## src/rtl/seg7_scan_ctrl.sv

```systemverilog
// seg7_scan_ctrl
// Time-multiplexed driver for a shared 4-digit seven-segment bus. Each digit
// is strobed for SCAN_CNT cycles, followed by BLANK_CNT dark cycles, to stop
// ghosting. New content is staged in a pending set and moved to the shadow
// set only at the frame boundary, so a frame never mixes old and new values.
module seg7_scan_ctrl #(
  parameter int SCAN_CNT  = 50000,
  parameter int BLANK_CNT = 500
) (
  input  logic        FPGA_CLK,
  input  logic        RESET_BUT,
  input  logic [15:0] data,
  input  logic [3:0]  dots,
  input  logic [3:0]  en_mask,
  input  logic        lz_blank,
  input  logic        load,
  output logic        load_ack,
  output logic        frame_tick,
  output logic [6:0]  segment,
  output logic        dot_n,
  output logic [3:0]  dig_n
);

  localparam int MAX_CNT = (SCAN_CNT > BLANK_CNT) ? SCAN_CNT : BLANK_CNT;
  localparam int CW      = (MAX_CNT > 2) ? $clog2(MAX_CNT) : 1;
  localparam logic [CW-1:0] SCAN_LAST  = CW'(SCAN_CNT - 1);
  localparam logic [CW-1:0] BLANK_LAST = CW'(BLANK_CNT - 1);

  typedef enum logic {
    ST_ACTIVE = 1'b0,
    ST_BLANK  = 1'b1
  } state_t;

  // Active-low hex decode, bit order {a,b,c,d,e,f,g}.
  function automatic logic [6:0] seg_decode(input logic [3:0] nib);
    logic [6:0] s;
    case (nib)
      4'h0: s = 7'h01;
      4'h1: s = 7'h4F;
      4'h2: s = 7'h12;
      4'h3: s = 7'h06;
      4'h4: s = 7'h4C;
      4'h5: s = 7'h24;
      4'h6: s = 7'h20;
      4'h7: s = 7'h0F;
      4'h8: s = 7'h00;
      4'h9: s = 7'h04;
      4'hA: s = 7'h08;
      4'hB: s = 7'h60;
      4'hC: s = 7'h31;
      4'hD: s = 7'h42;
      4'hE: s = 7'h30;
      default: s = 7'h38;
    endcase
    return s;
  endfunction

  // A digit is a leading zero when it and every higher nibble are zero.
  // Digit 0 is always shown so a value of zero still reads "0".
  function automatic logic is_leading_zero(input logic [15:0] d, input logic [1:0] idx);
    logic z;
    case (idx)
      2'd3:    z = (d[15:12] == 4'h0);
      2'd2:    z = (d[15:8]  == 8'h00);
      2'd1:    z = (d[15:4]  == 12'h000);
      default: z = 1'b0;
    endcase
    return z;
  endfunction

  // Scan FSM position
  state_t          state_p0, state_nx;
  logic [1:0]      idx_p0, idx_nx;
  logic [CW-1:0]   cnt_p0, cnt_nx;
  logic            boundary;

  // Pending (staged) set
  logic [15:0]     pd_data;
  logic [3:0]      pd_dots;
  logic [3:0]      pd_mask;
  logic            pd_lz;
  logic            pend;

  // Shadow (displayed) set
  logic [15:0]     sh_data;
  logic [3:0]      sh_dots;
  logic [3:0]      sh_mask;
  logic            sh_lz;
  logic            ack_p0;

  // Output-stage combinational view of the current position
  logic [3:0]      nib;
  logic            lit;

  // FSM state register: reset parks the scan at the start of digit 0.
  always_ff @(posedge FPGA_CLK or negedge RESET_BUT) begin
    if (!RESET_BUT) begin
      state_p0 <= ST_ACTIVE;
      idx_p0   <= 2'd0;
      cnt_p0   <= '0;
    end else begin
      state_p0 <= state_nx;
      idx_p0   <= idx_nx;
      cnt_p0   <= cnt_nx;
    end
  end

  // Next-state: ACTIVE(idx) for SCAN_CNT cycles, BLANK(idx) for BLANK_CNT,
  // then the next digit; leaving BLANK(3) is the frame boundary.
  always_comb begin
    state_nx = state_p0;
    idx_nx   = idx_p0;
    cnt_nx   = cnt_p0 + CW'(1);
    boundary = 1'b0;
    case (state_p0)
      ST_ACTIVE: begin
        if (cnt_p0 == SCAN_LAST) begin
          state_nx = ST_BLANK;
          cnt_nx   = '0;
        end
      end
      default: begin
        if (cnt_p0 == BLANK_LAST) begin
          state_nx = ST_ACTIVE;
          idx_nx   = idx_p0 + 2'd1;
          cnt_nx   = '0;
          boundary = (idx_p0 == 2'd3);
        end
      end
    endcase
  end

  // Pending data capture: last load wins, no reset needed since pend gates it.
  always_ff @(posedge FPGA_CLK) begin
    if (load) begin
      pd_data <= data;
      pd_dots <= dots;
      pd_mask <= en_mask;
      pd_lz   <= lz_blank;
    end
  end

  // Pending flag: set by load, cleared at every boundary (a load on the
  // boundary cycle bypasses straight into the shadow set instead).
  always_ff @(posedge FPGA_CLK or negedge RESET_BUT) begin
    if (!RESET_BUT) begin
      pend <= 1'b0;
    end else if (boundary) begin
      pend <= 1'b0;
    end else if (load) begin
      pend <= 1'b1;
    end
  end

  // Shadow update at the frame boundary, with one ack flag per boundary.
  always_ff @(posedge FPGA_CLK or negedge RESET_BUT) begin
    if (!RESET_BUT) begin
      sh_data <= 16'h0000;
      sh_dots <= 4'h0;
      sh_mask <= 4'hF;
      sh_lz   <= 1'b0;
      ack_p0  <= 1'b0;
    end else begin
      ack_p0 <= 1'b0;
      if (boundary) begin
        if (load) begin
          sh_data <= data;
          sh_dots <= dots;
          sh_mask <= en_mask;
          sh_lz   <= lz_blank;
          ack_p0  <= 1'b1;
        end else if (pend) begin
          sh_data <= pd_data;
          sh_dots <= pd_dots;
          sh_mask <= pd_mask;
          sh_lz   <= pd_lz;
          ack_p0  <= 1'b1;
        end
      end
    end
  end

  // ---- output stage: registered pins derived from the current position ----

  // Select the nibble of the digit being scanned and decide if it lights.
  always_comb begin
    nib = sh_data[{idx_p0, 2'b00} +: 4];
    lit = (state_p0 == ST_ACTIVE) && sh_mask[idx_p0]
          && !(sh_lz && is_leading_zero(sh_data, idx_p0));
  end

  // Output registers: all pins dark and pulses low while in reset.
  always_ff @(posedge FPGA_CLK or negedge RESET_BUT) begin
    if (!RESET_BUT) begin
      dig_n      <= 4'hF;
      segment    <= 7'h7F;
      dot_n      <= 1'b1;
      frame_tick <= 1'b0;
      load_ack   <= 1'b0;
    end else begin
      dig_n      <= lit ? ~(4'b0001 << idx_p0) : 4'hF;
      segment    <= lit ? seg_decode(nib) : 7'h7F;
      dot_n      <= lit ? ~sh_dots[idx_p0] : 1'b1;
      frame_tick <= (state_p0 == ST_ACTIVE) && (idx_p0 == 2'd0) && (cnt_p0 == '0);
      load_ack   <= ack_p0;
    end
  end

endmodule

```

## config.mk

```make
export PLATFORM = ihp-sg13g2
export DESIGN_NAME = seg7_scan_ctrl
export DESIGN_NICKNAME = d
export VERILOG_FILES = /design/src/rtl/seg7_scan_ctrl.sv
export SDC_FILE = /design/constraint.sdc
export NUM_CORES = 1
export LEC_CHECK = 0
export ABC_AREA = 1
export BUFFER_PORTS_ARGS = -buffer_cell sg13g2_buf_1
export CORE_MARGIN = 30
export CORE_UTILIZATION = 50
export DETAILED_ROUTE_END_ITERATION = 10
export PLACE_DENSITY_LB_ADDON = 0.3
export SLEW_MARGIN = 20
export SYNTH_ARGS = -nofsm -noshare
export SYNTH_HDL_FRONTEND = slang
export SYNTH_SLANG_ARGS = --single-unit
```

## constraint.sdc

```tcl
create_clock -name FPGA_CLK -period 1.2 [get_ports FPGA_CLK]
set_clock_uncertainty 0.2 [all_clocks]
set_input_delay 0.18 -clock FPGA_CLK [delete_from_list [all_inputs] [get_ports FPGA_CLK]]
set_output_delay 0.18 -clock FPGA_CLK [all_outputs]
set_load 0.01 [all_outputs]
```

# Word-level counts from Yosys, hierarchy flattened
# Memory sizes are Yosys's and may differ from the RTL's.
# Cells that the tools add are included.
[op_classes]
shifts = 2
eq_ne = 5
n_reduce_logical = 15
n_mux = 29
bitwise_logic = 3
addsub = 2
n_lt_le_gt_ge = 1
[op_table]
columns = ["operator", "n"]
rows = [
  ["$mux 16", 5],
  ["$mux 4", 5],
  ["$add 16x1->16 const B", 1],
  ["$eq 16x16->1 const B", 1],
  ["$eq 16x9->1 const B", 1],
  ["$logic_not 16->1", 1],
  ["$shiftx 16x5->4", 1],
  ["$mux 1", 15],
  ["$logic_not 12->1", 1],
  ["$logic_not 8->1", 1],
  ["$mux 7", 1],
  ["$logic_and 1x1->1", 5],
  ["$bmux 1 s2", 2],
  ["$eq 2x2->1 const B", 2],
  ["$logic_not 4->1", 1],
  ["$not 4->4", 1],
  ["$reduce_and 2->1", 2],
  ["$reduce_bool 2->1", 2],
  ["$shl 1x2->4 const A", 1],
  ["$lt 2x3->1 const B", 1],
  ["$pmux 1 s3", 1],
  ["$add 2x1->2 const B", 1],
  ["$eq 2x1->1 const B", 1],
  ["$logic_not 2->1", 1],
  ["2 further kinds", 3],
]
[word_totals]
ff_bits = 85
word_cells = 76
output_inout_bits = 14
mem_count = 1
mem_bits_ro = 112
input_bits = 28
[memory_table]
columns = ["name", "depth", "width", "read_ports", "rd_ports_with_merged_regs", "wr", "line", "source"]
rows = [
  ["(no name shown)", 16, 7, 1, 0, 0, "37", "case (nib)"],
]

# Logic depth before layout (Yosys ltp)
# Gate-level depths: netlist (run 1).
[depth]
depth_word = 6
ltp_mapped = 11
ltp_nobuf = 11

# Least setup slack after synthesis (run 1)
# Ideal clock, no wire load.
[synth_timing]
kind = "register to register"
startpoint = "register cnt_p0[0]"
endpoint = "register sh_data[0]"
setup_slack_ns = -0.092
path_buffers = 2
stages_incl_launch_ff = 11
t_arrival_ns = 0.964
cell_sequence = "dfrbpq_1 nand2_2 inv_2 nand3_1 nor2_2 nand3_1 nor2_2 nand3_1 buf_4 buf_8 o21ai_1"
[synth_between]
elab_chain_cells = 4
[synth_rtl]
columns = ["element", "line", "source"]
rows = [
  ["start: declaration", "74", "logic [CW-1:0] cnt_p0, cnt_nx;"],
  ["start signal: assignment", "104", "cnt_p0 <= cnt_nx;"],
  ["$eq 16x9->1", "123", "if (cnt_p0 == BLANK_LAST) begin"],
  ["$mux 1", "123", ""],
  ["$mux 1", "115", "case (state_p0)"],
  ["$reduce_and 2->1 (no line)", "n/a", ""],
  ["end signal: assignment", "167", "sh_data <= data;"],
  ["end signal: assignment", "173", "sh_data <= pd_data;"],
  ["end: declaration", "85", "logic [15:0] sh_data;"],
]
# Every way passes these cells.
# A chain may end at the register's enable or synchronous reset.

# Worst setup path after layout (run 1)
[layout_timing]
startpoint = "register cnt_p0[0]"
endpoint = "register sh_data[6]"
# The elaborated chain is that of the path after synthesis.

==> impl_metrics.prom, run 1 <==
# TYPE chip_impl_metric gauge
chip_impl_info{name="run_status",value="finished with violations"} 1
chip_impl_info{name="failed_checks",value="fanout limit, setup timing"} 1
chip_impl_metric{name="synth.distinct_cells",unit=""} 28
chip_impl_metric{name="grt_max_degree",unit=""} 17
chip_impl_info{name="synthDominantAreaCellType",value="sg13g2_dfrbpq_1"} 1
chip_impl_metric{name="finish.utilization",unit="%"} 70.3
chip_impl_info{name="crit_chain",value="nand2_2, inv_2, nand3_1, nor2_2, nand3_1, nor2_2, nand3_1, buf_4, buf_4, o21ai_1"} 1
chip_impl_info{name="critPathSlowestCell",value="sg13g2_dfrbpq_2"} 1
chip_impl_metric{name="total_wire_length_after_detailed_routing",unit="um"} 13300
chip_impl_metric{name="floorplan.die.width",unit="um"} 179
chip_impl_metric{name="num_antenna_cells",unit=""} 0
chip_impl_metric{name="cts_buffer_depth",unit=""} 2
chip_impl_metric{name="instances_no_fill",unit=""} 693
chip_impl_metric{name="path_max_fanout",unit=""} 7
chip_impl_metric{name="post_route_cells_drive_above_1_share",unit="%"} 18.0
chip_impl_metric{name="design.final.nets",unit=""} 708
chip_impl_metric{name="vias_in_the_first_global_route",unit=""} 3561
chip_impl_metric{name="first_iter_violations",unit=""} 188
chip_impl_info{name="timing.critical_path.to_type",value="flop"} 1
chip_impl_metric{name="port_buffers",unit=""} 41
chip_impl_metric{name="power.total",unit="mW"} 5.88
chip_impl_metric{name="synth-warning-count",unit=""} 1
chip_impl_metric{name="initial_utilization",unit="%"} 50.9
chip_impl_metric{name="detail_route.drc_violations",unit=""} 0
chip_impl_metric{name="postSynthRegisterBits",unit=""} 85
chip_impl_info{name="top_library_cells_by_usage_in_the_layout_fill_and_taps_aside",value="144 x sg13g2_buf_1, 96 x sg13g2_inv_1, 79 x sg13g2_dfrbpq_1"} 1
chip_impl_metric{name="vias_per_cell",unit=""} 5.11
chip_impl_metric{name="timing.critical_path.required",unit="ps"} 1200
chip_impl_metric{name="finalHoldWorstSlack",unit="ps"} 19.4
chip_impl_metric{name="worst-r2r-cell-count",unit=""} 10
chip_impl_metric{name="tritoncts_num_sinks",unit=""} 85
chip_impl_metric{name="global_route_wire_length_before_repair",unit="um"} 21400
chip_impl_metric{name="placement_rows",unit=""} 31
chip_impl_info{name="setup.worst_path.class",value="flop to flop"} 1
chip_impl_metric{name="timing.max_cap.violations",unit=""} 0
chip_impl_metric{name="num_vias",unit=""} 3538
chip_impl_metric{name="gr-usage-all-layers",unit="%"} 5.81
chip_impl_metric{name="die_y",unit="um"} 179
chip_impl_metric{name="clk-insertion-delay-late",unit="ps"} 340
chip_impl_metric{name="peakVddDrop",unit="mV"} 13.1
chip_impl_metric{name="final_ant_viol_nets",unit=""} 0
chip_impl_metric{name="hold_path_depth",unit=""} 4
chip_impl_metric{name="timing_hold_violations_final",unit=""} 0
chip_impl_metric{name="drv_slew",unit=""} 0
chip_impl_metric{name="post-dp-hpwl",unit="um"} 9440
chip_impl_info{name="critical_path.startpoint_type",value="flop"} 1
chip_impl_metric{name="clk_pin_slew_worst_paths",unit="ps"} 30
chip_impl_metric{name="worst_slew_margin_rel",unit="%"} 89.8
chip_impl_info{name="rsz0062_at_grt",value="true"} 1
chip_impl_metric{name="cp_data_arrival_time",unit="ps"} 1450
chip_impl_metric{name="crit_path_max_incr_delay",unit="ps"} 190
chip_impl_metric{name="floorplan.core_area",unit="sq mm"} 0.0139
chip_impl_info{name="mostFrequentLayoutCell",value="sg13g2_buf_1"} 1
chip_impl_metric{name="power-per-cell-area",unit="mW/mm^2"} 602
chip_impl_metric{name="cts.htree.levels",unit=""} 4
chip_impl_metric{name="syn-mean-instance-area",unit="sq um"} 16.0
chip_impl_info{name="synth_top_flop_cell",value="sg13g2_dfrbpq_1"} 1
chip_impl_metric{name="timing.final.ws_setup",unit="ps"} -246
chip_impl_metric{name="setup_violations",unit=""} 53
chip_impl_metric{name="cell_area_after_synthesis",unit="sq mm"} 0.00707
chip_impl_info{name="cts-root-buf",value="sg13g2_buf_4"} 1
chip_impl_metric{name="worst_pin_slew",unit="ps"} 255
chip_impl_metric{name="netlist_instances",unit=""} 443
chip_impl_info{name="synth.top_cells.by_area",value="sg13g2_dfrbpq_1 59%, sg13g2_nand2_1 7.6%, sg13g2_inv_1 7.1%, sg13g2_o21ai_1 5.0%, sg13g2_a21oi_1 3.8%"} 1
chip_impl_metric{name="fraction_of_synthesized_cell_area_taken_by_the_top_area_cell_type",unit="%"} 58.9
chip_impl_metric{name="well_tap_count",unit=""} 0
chip_impl_metric{name="power.static_leakage",unit="nW"} 325
chip_impl_metric{name="cts_made_buffers",unit=""} 17
chip_impl_metric{name="placedCellCount",unit=""} 596
chip_impl_metric{name="io_pins",unit=""} 42
chip_impl_metric{name="max_freq",unit="MHz"} 692
chip_impl_metric{name="seq_area_frac_synth",unit="%"} 58.9
chip_impl_metric{name="wl_per_cell",unit="um"} 19.3
chip_impl_metric{name="die_area",unit="sq mm"} 0.0320
chip_impl_metric{name="layout_min_cycle_time",unit="ps"} 1450
chip_impl_info{name="most_repeated_library_cell_on_the_critical_path",value="sg13g2_nand3_1"} 1
chip_impl_info{name="timing.hold.worst.class",value="input port to flop"} 1
chip_impl_metric{name="antenna_found_initial",unit=""} 0
chip_impl_metric{name="areaGrowthSynthToFinish",unit="%"} 38.1
chip_impl_metric{name="fanout_violations",unit=""} 1
chip_impl_metric{name="firstDrtPassIters",unit=""} 4
chip_impl_metric{name="grt.overflow.total",unit=""} 0
chip_impl_metric{name="gp_congestion",unit=""} 0.495
chip_impl_info{name="cts_tree",value="done"} 1
chip_impl_metric{name="fin_crit_sh",unit="%"} 120
[power breakdown]
part / internal [mW] / switching, mW
Sequential: 3.85 / 0.0114
Combinational: 0.112 / 0.110
Clock: 1.07 / 0.724
Total: 5.03 / 0.845
[cells by family (layout without fill, tap and decap cells)]
logic type             after synthesis  in the layout  share of synthesized area [%]
AO/OA/AOI/OAI                       77             77                           10.1
AND/OR/NAND/NOR                    164            164                           18.9
XOR/XNOR                             5              5                           1.03
buffers and inverters              107            333                           9.93
other                                1             25                          0.103
flip-flops                          85             85                           58.9
multiplexers                         4              4                           1.03
[state kept, by name (all words and copies together) (netlist names), 2 cells and up]
register,count
cnt_p0,16
sh_data,16
sh_dots,4
sh_mask,4
pd_dots,4
idx_p0,2
dig_n,4
pd_mask,4
segment,7
pd_data,16
[routing by layer]
layer	up-vias	track usage [%]	wire length [um]	share of wire [%]
Metal1	1921	-	-	-
Metal2	1534	15.4	7570	57
Metal3	83	8.60	5390	40
Metal4	0	0	386	2.9
Metal5	-	0	0	0
[critical path: cells and delay by family, from the launching register on]
| kind | cells | cell delay [ps] |
|---|---|---|
| buffers and inverters | 3 | 260 |
| AO/OA/AOI/OAI | 1 | 100 |
| AND/OR/NAND/NOR | 6 | 580 |
| flip-flops | 1 | 190 |
[synthesized netlist by cell type (3+ instances only)]
cell type / instances
sg13g2_a22oi_1: 7
sg13g2_o21ai_1: 39
sg13g2_nor2b_1: 9
sg13g2_a21oi_1: 30
sg13g2_nor3_1: 11
sg13g2_nor4_1: 5
sg13g2_xnor2_1: 4
sg13g2_nand2_1: 74
sg13g2_nand4_1: 3
sg13g2_nand3_1: 15
sg13g2_inv_1: 92
sg13g2_nor2_1: 34
sg13g2_inv_2: 3
sg13g2_dfrbpq_1: 85
sg13g2_nor2_2: 6
sg13g2_mux2_1: 4
sg13g2_buf_8: 5
sg13g2_buf_1: 5
[final timing paths]
kind / from / to / slack (ps)
worst max-delay path: cnt_p0[0]$_DFF_PN0_ / sh_data[6]$_DFFE_PN0P_ / -250
worst min-delay path: load / pend$_DFFE_PN0P_ / 20
worst max register to register: cnt_p0[0]$_DFF_PN0_ / sh_data[6]$_DFFE_PN0P_ / -250
worst min register to register: sh_mask[3]$_DFFE_PN1P_ / sh_mask[3]$_DFFE_PN1P_ / 90
max in group asynchronous: RESET_BUT / cnt_p0[12]$_DFF_PN0_ / 200
min in group asynchronous: RESET_BUT / cnt_p0[1]$_DFF_PN0_ / 300
[repair_timing]
item | 4_1_cts | 5_1_grt
setup endpoints to repair | 49 | 55
hold endpoints to repair | 52 | 0
pin swaps | 21 | 27
cloned | 0 | 0
hold buffers | 27 | 0
resized for setup | 41 | 28
setup buffers | 40 | 8
[area by class of cell]
type	count	area, sq um
multi-input cells	250	2400
tie cells	25	181
flip-flops and latches	85	4170
clock inverters	11	59.9
inverters	96	550
clock buffers	21	421
repair buffers	205	1970
fillers	645	4130
[stage by stage]
step / cell area (sq um) / setup slack [ps] / setup TNS, ps
floorplan: 7270 / -86.0 / -2190
global placement: 8270 / -156 / -5140
detailed placement: 8270 / -191 / -6330
CTS: 9630 / -189 / -5730
global route: 9760 / -344 / -12480
finish: 9760 / -246 / -8280
Note: power is estimated with default switching activity, not from simulation.
==> run 2, diff against run 1 <==
Settings changed: CORE_UTILIZATION 50 to 30.
==> run 2 against run 1 <==
  * The flow still finishes with violations (fanout limit, setup timing)
  * Hold slack got worse by 19 ps
  * Design area increased by 5.6%
  * Total power increased by 19%
  * Clock power increased by 63%
  * Register-to-register slack about the same
  * First-iteration DRC count decreased by 51%
==> impl_metrics.prom, run 2 (synthesis results as in run 1) <==
# TYPE chip_impl_metric gauge
chip_impl_metric{name="metal4_usage",unit="%"} 0
chip_impl_metric{name="floorplan.core_area",unit="sq mm"} 0.0232
chip_impl_metric{name="num_vias",unit=""} 3395
chip_impl_metric{name="cts_buffer_depth",unit=""} 2
chip_impl_metric{name="layout_min_cycle_time",unit="ps"} 1460
chip_impl_metric{name="num_antenna_cells",unit=""} 0
chip_impl_info{name="timing.critical_path.to_type",value="flop"} 1
chip_impl_info{name="timing.hold.worst.class",value="flop to flop"} 1
chip_impl_metric{name="gp_congestion",unit=""} 0.484
chip_impl_info{name="rsz0062_at_grt",value="true"} 1
chip_impl_metric{name="worst_pin_slew",unit="ps"} 227
chip_impl_metric{name="clk-insertion-delay-late",unit="ps"} 300
chip_impl_metric{name="instances_no_fill",unit=""} 696
chip_impl_metric{name="worst_slew_margin_rel",unit="%"} 91.0
chip_impl_metric{name="post-dp-hpwl",unit="um"} 10200
chip_impl_metric{name="post_route_cells_drive_above_1_share",unit="%"} 22.4
chip_impl_metric{name="floorplan.die.width",unit="um"} 214
chip_impl_metric{name="wl_per_cell",unit="um"} 19.6
chip_impl_metric{name="peakVddDrop",unit="mV"} 12.3
chip_impl_metric{name="comb_power_share",unit="%"} 3.2
chip_impl_metric{name="seq_power_share",unit="%"} 55.2
chip_impl_metric{name="timing_hold_violations_final",unit=""} 0
chip_impl_info{name="critical_path.startpoint_type",value="flop"} 1
chip_impl_metric{name="design.final.nets",unit=""} 715
chip_impl_metric{name="timing.max_cap.violations",unit=""} 0
chip_impl_metric{name="use_metal3",unit="%"} 6.54
chip_impl_metric{name="grt_max_degree",unit=""} 17
chip_impl_info{name="cts-root-buf",value="sg13g2_buf_8"} 1
chip_impl_metric{name="internal_power",unit="mW"} 5.99
chip_impl_info{name="biggestRegsByFlops",value="cnt_p0 (16), pd_data (16), sh_data (16)"} 1
chip_impl_metric{name="timing.final.ws_setup",unit="ps"} -255
chip_impl_metric{name="vias_in_the_first_global_route",unit=""} 3660
chip_impl_info{name="cts_tree",value="done"} 1
chip_impl_metric{name="antenna_found_initial",unit=""} 0
chip_impl_metric{name="path_max_fanout",unit=""} 8
chip_impl_metric{name="max_freq",unit="MHz"} 687
chip_impl_info{name="top_library_cells_by_usage_in_the_layout_fill_and_taps_aside",value="134 x sg13g2_buf_1, 94 x sg13g2_inv_1, 79 x sg13g2_dfrbpq_1"} 1
chip_impl_metric{name="setup_violations",unit=""} 54
chip_impl_metric{name="drv_slew",unit=""} 0
chip_impl_metric{name="grt.metal2_usage",unit="%"} 10.7
chip_impl_metric{name="die_area",unit="sq mm"} 0.0456
chip_impl_metric{name="global_route_wire_length_before_repair",unit="um"} 22300
chip_impl_metric{name="vias_per_cell",unit=""} 4.88
chip_impl_metric{name="tns",unit="ps"} -8540
chip_impl_metric{name="fin_crit_sh",unit="%"} 121
chip_impl_metric{name="total_wire_length_after_detailed_routing",unit="um"} 13600
chip_impl_metric{name="areaGrowthSynthToFinish",unit="%"} 45.8
chip_impl_metric{name="power_switching",unit="mW"} 1.02
chip_impl_metric{name="fill_cells",unit=""} 1413
chip_impl_metric{name="power-per-cell-area",unit="mW/mm^2"} 680
chip_impl_metric{name="well_tap_count",unit=""} 0
chip_impl_metric{name="cts_made_buffers",unit=""} 17
chip_impl_metric{name="first_iter_violations",unit=""} 92
chip_impl_info{name="run_status",value="finished with violations"} 1
chip_impl_metric{name="tritoncts_num_sinks",unit=""} 85
chip_impl_metric{name="crit_path_max_incr_delay",unit="ps"} 190
chip_impl_info{name="crit_chain",value="nand2_2, inv_2, nand3_1, nor2_2, nand3_1, nor2_2, nand3_1, buf_4, buf_4, o21ai_1"} 1
chip_impl_metric{name="placement_rows",unit=""} 40
chip_impl_metric{name="grt.overflow.total",unit=""} 0
chip_impl_info{name="most_repeated_library_cell_on_the_critical_path",value="sg13g2_nand3_1"} 1
chip_impl_info{name="mostFrequentLayoutCell",value="sg13g2_buf_1"} 1
chip_impl_metric{name="cts.htree.levels",unit=""} 4
chip_impl_metric{name="detail_route.drc_violations",unit=""} 0
chip_impl_metric{name="port_buffers",unit=""} 41
chip_impl_metric{name="placedCellCount",unit=""} 613
chip_impl_metric{name="fanout_violations",unit=""} 1
chip_impl_info{name="failed_checks",value="fanout limit, setup timing"} 1
chip_impl_metric{name="final_ant_viol_nets",unit=""} 0
chip_impl_metric{name="cp_data_arrival_time",unit="ps"} 1420
chip_impl_metric{name="gr-usage-all-layers",unit="%"} 4.20
chip_impl_metric{name="clk_pin_slew_worst_paths",unit="ps"} 30
chip_impl_info{name="critPathSlowestCell",value="sg13g2_dfrbpq_2"} 1
chip_impl_metric{name="firstDrtPassIters",unit=""} 4
chip_impl_metric{name="timing.critical_path.required",unit="ps"} 1160
chip_impl_metric{name="initial_utilization",unit="%"} 30.5
chip_impl_metric{name="die_y",unit="um"} 214
chip_impl_metric{name="netSwitchingFraction",unit="%"} 14.5
chip_impl_metric{name="io_pins",unit=""} 42
chip_impl_info{name="gr-max-usage-layer",value="Metal2"} 1
chip_impl_info{name="setup.worst_path.class",value="flop to flop"} 1
chip_impl_metric{name="pwr-share-clk",unit="%"} 41.7
chip_impl_metric{name="power.static_leakage",unit="nW"} 870
-- run 2: cell count changes in the layout (fill, tap and decap cells not counted), sizes merged --
cell / previous run / this run
buf: 199 / 204
dlygate4sd3: 27 / 25
-- run 2: critical path, delay by kind of cell (launching register included) --
kind	cells	cell delay, ps
buffers and inverters	3	280
flip-flops	1	190
AO/OA/AOI/OAI	1	80
AND/OR/NAND/NOR	6	580
-- run 2: worst paths after layout --
kind / to / cells after the start / slack [ps] / from
min: load_ack$_DFF_PN0_ / 0 / 0.6 / ack_p0$_DFF_PN0_
max: sh_data[10]$_DFFE_PN0P_ / 10 / -260 / cnt_p0[1]$_DFF_PN0_
max reg2reg: sh_data[10]$_DFFE_PN0P_ / 10 / -260 / cnt_p0[1]$_DFF_PN0_
max in group asynchronous: idx_p0[0]$_DFFE_PN0P_ / 2 / 530 / RESET_BUT
min reg2reg: load_ack$_DFF_PN0_ / 0 / 0.6 / ack_p0$_DFF_PN0_
min in group asynchronous: segment[3]$_DFF_PN1_ / 2 / 60 / RESET_BUT
-- run 2: through the flow --
step / cell area [sq um] / util, % / hold slack, ps / total power, mW / worst slack [ps]
finish: 10300 / 44.5 / 0.644 / 7.01 / -255
global route: 10300 / 44.5 / 5.13 / 7.22 / -351
CTS: 10100 / 43.6 / 2.29 / 7.08 / -243
detailed placement: 8430 / 36.4 / -4.64 / 4.08 / -264
global placement: 8430 / 36.4 / -14.6 / 4.07 / -230
floorplan: 7270 / - / -16.4 / 3.97 / -86.0
-- run 2: cell type report --
cell class / instances / area, sq um / area share [%]
sequential: 85 / 4170 / 40.5
multi-input combinational: 250 / 2460 / 23.9
timing repair buffer: 212 / 2120 / 20.6
clock buffer: 17 / 749 / 7.27
inverter: 96 / 561 / 5.44
tie: 25 / 181 / 1.76
clock inverter: 11 / 59.9 / 0.581
-- run 2: power groups by stage --
stage               sequential [mW]  combinational, mW  clock [mW]
floorplan                      3.90             0.0749           0
global placement               3.90              0.176           0
detailed placement             3.90              0.178           0
CTS                            3.87              0.229        2.99
global route                   3.87              0.254        3.10
finish                         3.87              0.222        2.92
-- run 2: timing repair --
action	CTS	global route
pin swaps	30	35
endpoints found under the setup margin	50	57
cloned	0	0
resized for setup	58	47
hold buffers	25	0
setup buffers	30	19
endpoints found under the hold margin	50	0
-- run 2: routing by layer --
| layer | up-vias | routed length (um) |
|---|---|---|
| Metal1 | 1929 | - |
| Metal5 | - | 0 |
| Metal2 | 1429 | 7670 |
| Metal4 | 0 | 257 |
| Metal3 | 37 | 5710 |
==> run 3, diff against run 2 <==
Settings changed: CORE_MARGIN 30 to 35.
==> run 3 against run 2 <==
  * The run still ends with fanout limit, setup timing unresolved
  * Clock-buffer cell count increased by 4
  * Clock power increased by 2%
  * Wire length increased by 2.9%
  * First-iteration DRC count increased by 18%
  * Largest power group unchanged
  * Critical endpoint is now sh_data[0]$_DFFE_PN0P_
  * Design area decreased by 0.44%
  * Total power increased by 0.74%
  * Sequential power about the same
  * Hold slack improved by 55 ps
  * Sequential cell count unchanged
  * Non-clock buffer count increased by 1
  * Combinational power about the same
==> impl_metrics.prom, run 3 (synthesis results as in run 1) <==
# TYPE chip_impl_metric gauge
chip_impl_metric{name="worst_pin_slew",unit="ps"} 220
chip_impl_metric{name="die_y",unit="um"} 224
chip_impl_metric{name="cp_data_arrival_time",unit="ps"} 1380
chip_impl_metric{name="fin_crit_sh",unit="%"} 119
chip_impl_metric{name="antenna_found_initial",unit=""} 0
chip_impl_metric{name="cts_made_buffers",unit=""} 17
chip_impl_metric{name="power-per-cell-area",unit="mW/mm^2"} 688
chip_impl_metric{name="detail_route.wirelength.metal2",unit="um"} 8220
chip_impl_metric{name="cts.htree.levels",unit=""} 4
chip_impl_metric{name="post_route_cells_drive_above_1_share",unit="%"} 18.1
chip_impl_metric{name="global_route_wire_length_before_repair",unit="um"} 22100
chip_impl_metric{name="final_ant_viol_nets",unit=""} 0
chip_impl_metric{name="vias_per_cell",unit=""} 4.88
chip_impl_metric{name="fill_cells",unit=""} 1392
chip_impl_metric{name="floorplan.core_area",unit="sq mm"} 0.0226
chip_impl_metric{name="gr-usage-all-layers",unit="%"} 3.73
chip_impl_metric{name="num_antenna_cells",unit=""} 0
chip_impl_metric{name="floorplan.die.width",unit="um"} 224
chip_impl_metric{name="detail_route.drc_violations",unit=""} 0
chip_impl_metric{name="power.static_leakage",unit="nW"} 831
chip_impl_metric{name="peakVddDrop",unit="mV"} 32.1
chip_impl_metric{name="pwr-share-clk",unit="%"} 42.1
chip_impl_metric{name="design.final.nets",unit=""} 716
chip_impl_metric{name="gp_congestion",unit=""} 0.488
chip_impl_metric{name="vias_in_the_first_global_route",unit=""} 3623
chip_impl_metric{name="io_pins",unit=""} 42
chip_impl_metric{name="final-seq-area",unit="sq mm"} 0.00417
chip_impl_metric{name="power_switching",unit="mW"} 1.03
chip_impl_metric{name="max_freq",unit="MHz"} 702
chip_impl_metric{name="timing_hold_violations_final",unit=""} 0
chip_impl_info{name="mostFrequentLayoutCell",value="sg13g2_buf_1"} 1
chip_impl_info{name="timing.hold.worst.class",value="input port to flop"} 1
chip_impl_metric{name="post-dp-hpwl",unit="um"} 10400
chip_impl_metric{name="timing.max_cap.violations",unit=""} 0
chip_impl_info{name="route.top_layer_used",value="Metal4"} 1
chip_impl_metric{name="clk-insertion-delay-late",unit="ps"} 300
chip_impl_metric{name="finish.utilization",unit="%"} 45.5
chip_impl_metric{name="netSwitchingFraction",unit="%"} 14.6
chip_impl_metric{name="multi_input_area",unit="sq mm"} 0.00242
chip_impl_info{name="run_status",value="finished with violations"} 1
chip_impl_metric{name="clk_pin_slew_worst_paths",unit="ps"} 30
chip_impl_metric{name="grt_max_degree",unit=""} 17
chip_impl_metric{name="seq_power_share",unit="%"} 54.8
chip_impl_metric{name="tritoncts_num_sinks",unit=""} 85
chip_impl_info{name="failed_checks",value="fanout limit, setup timing"} 1
chip_impl_info{name="cts_tree",value="done"} 1
chip_impl_metric{name="path_max_fanout",unit=""} 8
chip_impl_metric{name="placement_rows",unit=""} 39
chip_impl_metric{name="firstDrtPassIters",unit=""} 6
chip_impl_metric{name="timing.final.ws_setup",unit="ps"} -224
chip_impl_metric{name="total_wire_length_after_detailed_routing",unit="um"} 14000
chip_impl_metric{name="wl_metal4",unit="um"} 120
chip_impl_metric{name="areaGrowthSynthToFinish",unit="%"} 45.2
chip_impl_metric{name="num_vias",unit=""} 3421
chip_impl_metric{name="post-route-cell-area",unit="sq mm"} 0.0103
chip_impl_metric{name="comb_power_share",unit="%"} 3.2
chip_impl_metric{name="post_dp_cell_area",unit="sq mm"} 0.00829
chip_impl_metric{name="first_iter_violations",unit=""} 109
chip_impl_info{name="timing.critical_path.to_type",value="flop"} 1
chip_impl_metric{name="cts_buffer_depth",unit=""} 2
chip_impl_info{name="cts-root-buf",value="sg13g2_buf_8"} 1
chip_impl_metric{name="initial_utilization",unit="%"} 31.3
chip_impl_metric{name="metal3_wirelength",unit="um"} 5690
chip_impl_info{name="rsz0062_at_grt",value="true"} 1
chip_impl_info{name="top_library_cells_by_usage_in_the_layout_fill_and_taps_aside",value="155 x sg13g2_buf_1, 94 x sg13g2_inv_1, 79 x sg13g2_dfrbpq_1"} 1
chip_impl_metric{name="layout_min_cycle_time",unit="ps"} 1420
chip_impl_metric{name="internal_power",unit="mW"} 6.03
chip_impl_metric{name="post-place-ws",unit="ps"} -191
chip_impl_metric{name="setup_violations",unit=""} 52
chip_impl_metric{name="wl_per_cell",unit="um"} 20.0
chip_impl_metric{name="finalHoldWorstSlack",unit="ps"} 55.7
chip_impl_metric{name="die_area",unit="sq mm"} 0.0500
chip_impl_metric{name="worst_slew_margin_rel",unit="%"} 91.2
chip_impl_metric{name="drv_slew",unit=""} 0
chip_impl_info{name="critical_path.startpoint_type",value="flop"} 1
chip_impl_info{name="setup.worst_path.class",value="flop to flop"} 1
chip_impl_info{name="biggestRegsByFlops",value="cnt_p0 (16), pd_data (16), sh_data (16)"} 1
chip_impl_metric{name="fanout_violations",unit=""} 1
chip_impl_metric{name="timing.critical_path.required",unit="ps"} 1160
chip_impl_metric{name="well_tap_count",unit=""} 0
chip_impl_metric{name="port_buffers",unit=""} 41
chip_impl_metric{name="grt.overflow.total",unit=""} 0
==> run 3: cell count changes in the layout (fill, tap and decap cells not counted), sizes merged <==
cell | before | now
dlygate4sd3 | 25 | 27
buf | 204 | 207
==> run 3: layout make-up <==
| class | instances | area share (%) |
|---|---|---|
| flip-flops and latches | 85 | 40.7 |
| multi-input cells | 250 | 23.6 |
| repair buffers | 213 | 20.4 |
| clock buffers | 21 | 7.58 |
| inverters | 96 | 5.43 |
| tie cells | 25 | 1.77 |
| clock inverters | 11 | 0.583 |
==> run 3: per-stage QoR <==
| stage | cells | setup TNS, ps | total power [mW] |
|---|---|---|---|
| finish | 701 | -7350 | 7.06 |
| global route | 701 | -11520 | 7.26 |
| CTS | 686 | -4900 | 7.12 |
| detailed placement | 598 | -6190 | 4.08 |
| global placement | 598 | -5700 | 4.07 |
| floorplan | 467 | -2190 | 3.97 |
==> run 3: power by group through the flow <==
stage / registers, mW / clock network (mW) / logic [mW]
after floorplan: 3.90 / 0 / 0.0749
after global placement: 3.90 / 0 / 0.175
after detailed placement: 3.90 / 0 / 0.178
after CTS: 3.87 / 3.03 / 0.230
after global routing: 3.87 / 3.14 / 0.254
final: 3.87 / 2.97 / 0.225
==> run 3: repair_timing <==
item / 4_1_cts / 5_1_grt
setup buffers: 30 / 28
hold buffers: 27 / 0
setup endpoints to repair: 48 / 56
resized for setup: 50 / 32
endpoints found under the hold margin: 50 / 0
pin swaps: 23 / 13
==> run 3: worst paths after layout <==
| kind | from | endpoint | slack, ps | cells after the start |
|---|---|---|---|---|
| max reg2reg | cnt_p0[10]$_DFF_PN0_ | sh_data[0]$_DFFE_PN0P_ | -220 | 9 |
| min | load | pend$_DFFE_PN0P_ | 60 | 4 |
| max | cnt_p0[10]$_DFF_PN0_ | sh_data[0]$_DFFE_PN0P_ | -220 | 9 |
| min reg2reg | sh_mask[1]$_DFFE_PN1P_ | sh_mask[1]$_DFFE_PN1P_ | 90 | 2 |
| min in group asynchronous | RESET_BUT | dig_n[2]$_DFF_PN1_ | 350 | 2 |
| max in group asynchronous | RESET_BUT | segment[3]$_DFF_PN1_ | 160 | 3 |
==> run 3: worst max-delay path, cell delays in order (launching register included) <==
cell             delay, ps
sg13g2_dfrbpq_2        180
sg13g2_nor2_2           70
sg13g2_nand3_1         120
sg13g2_nor2_2           90
sg13g2_nand3_1         100
sg13g2_nor2_2           90
sg13g2_nand3_1         140
sg13g2_buf_8           130
sg13g2_buf_8            80
sg13g2_o21ai_1          90
==> run 3: layer usage <==
metal / global-route usage, % / vias up
Metal2: 9.61 / 1445
Metal5: 0 / -
Metal3: 5.70 / 39
Metal1: - / 1937
Metal4: 0 / 0
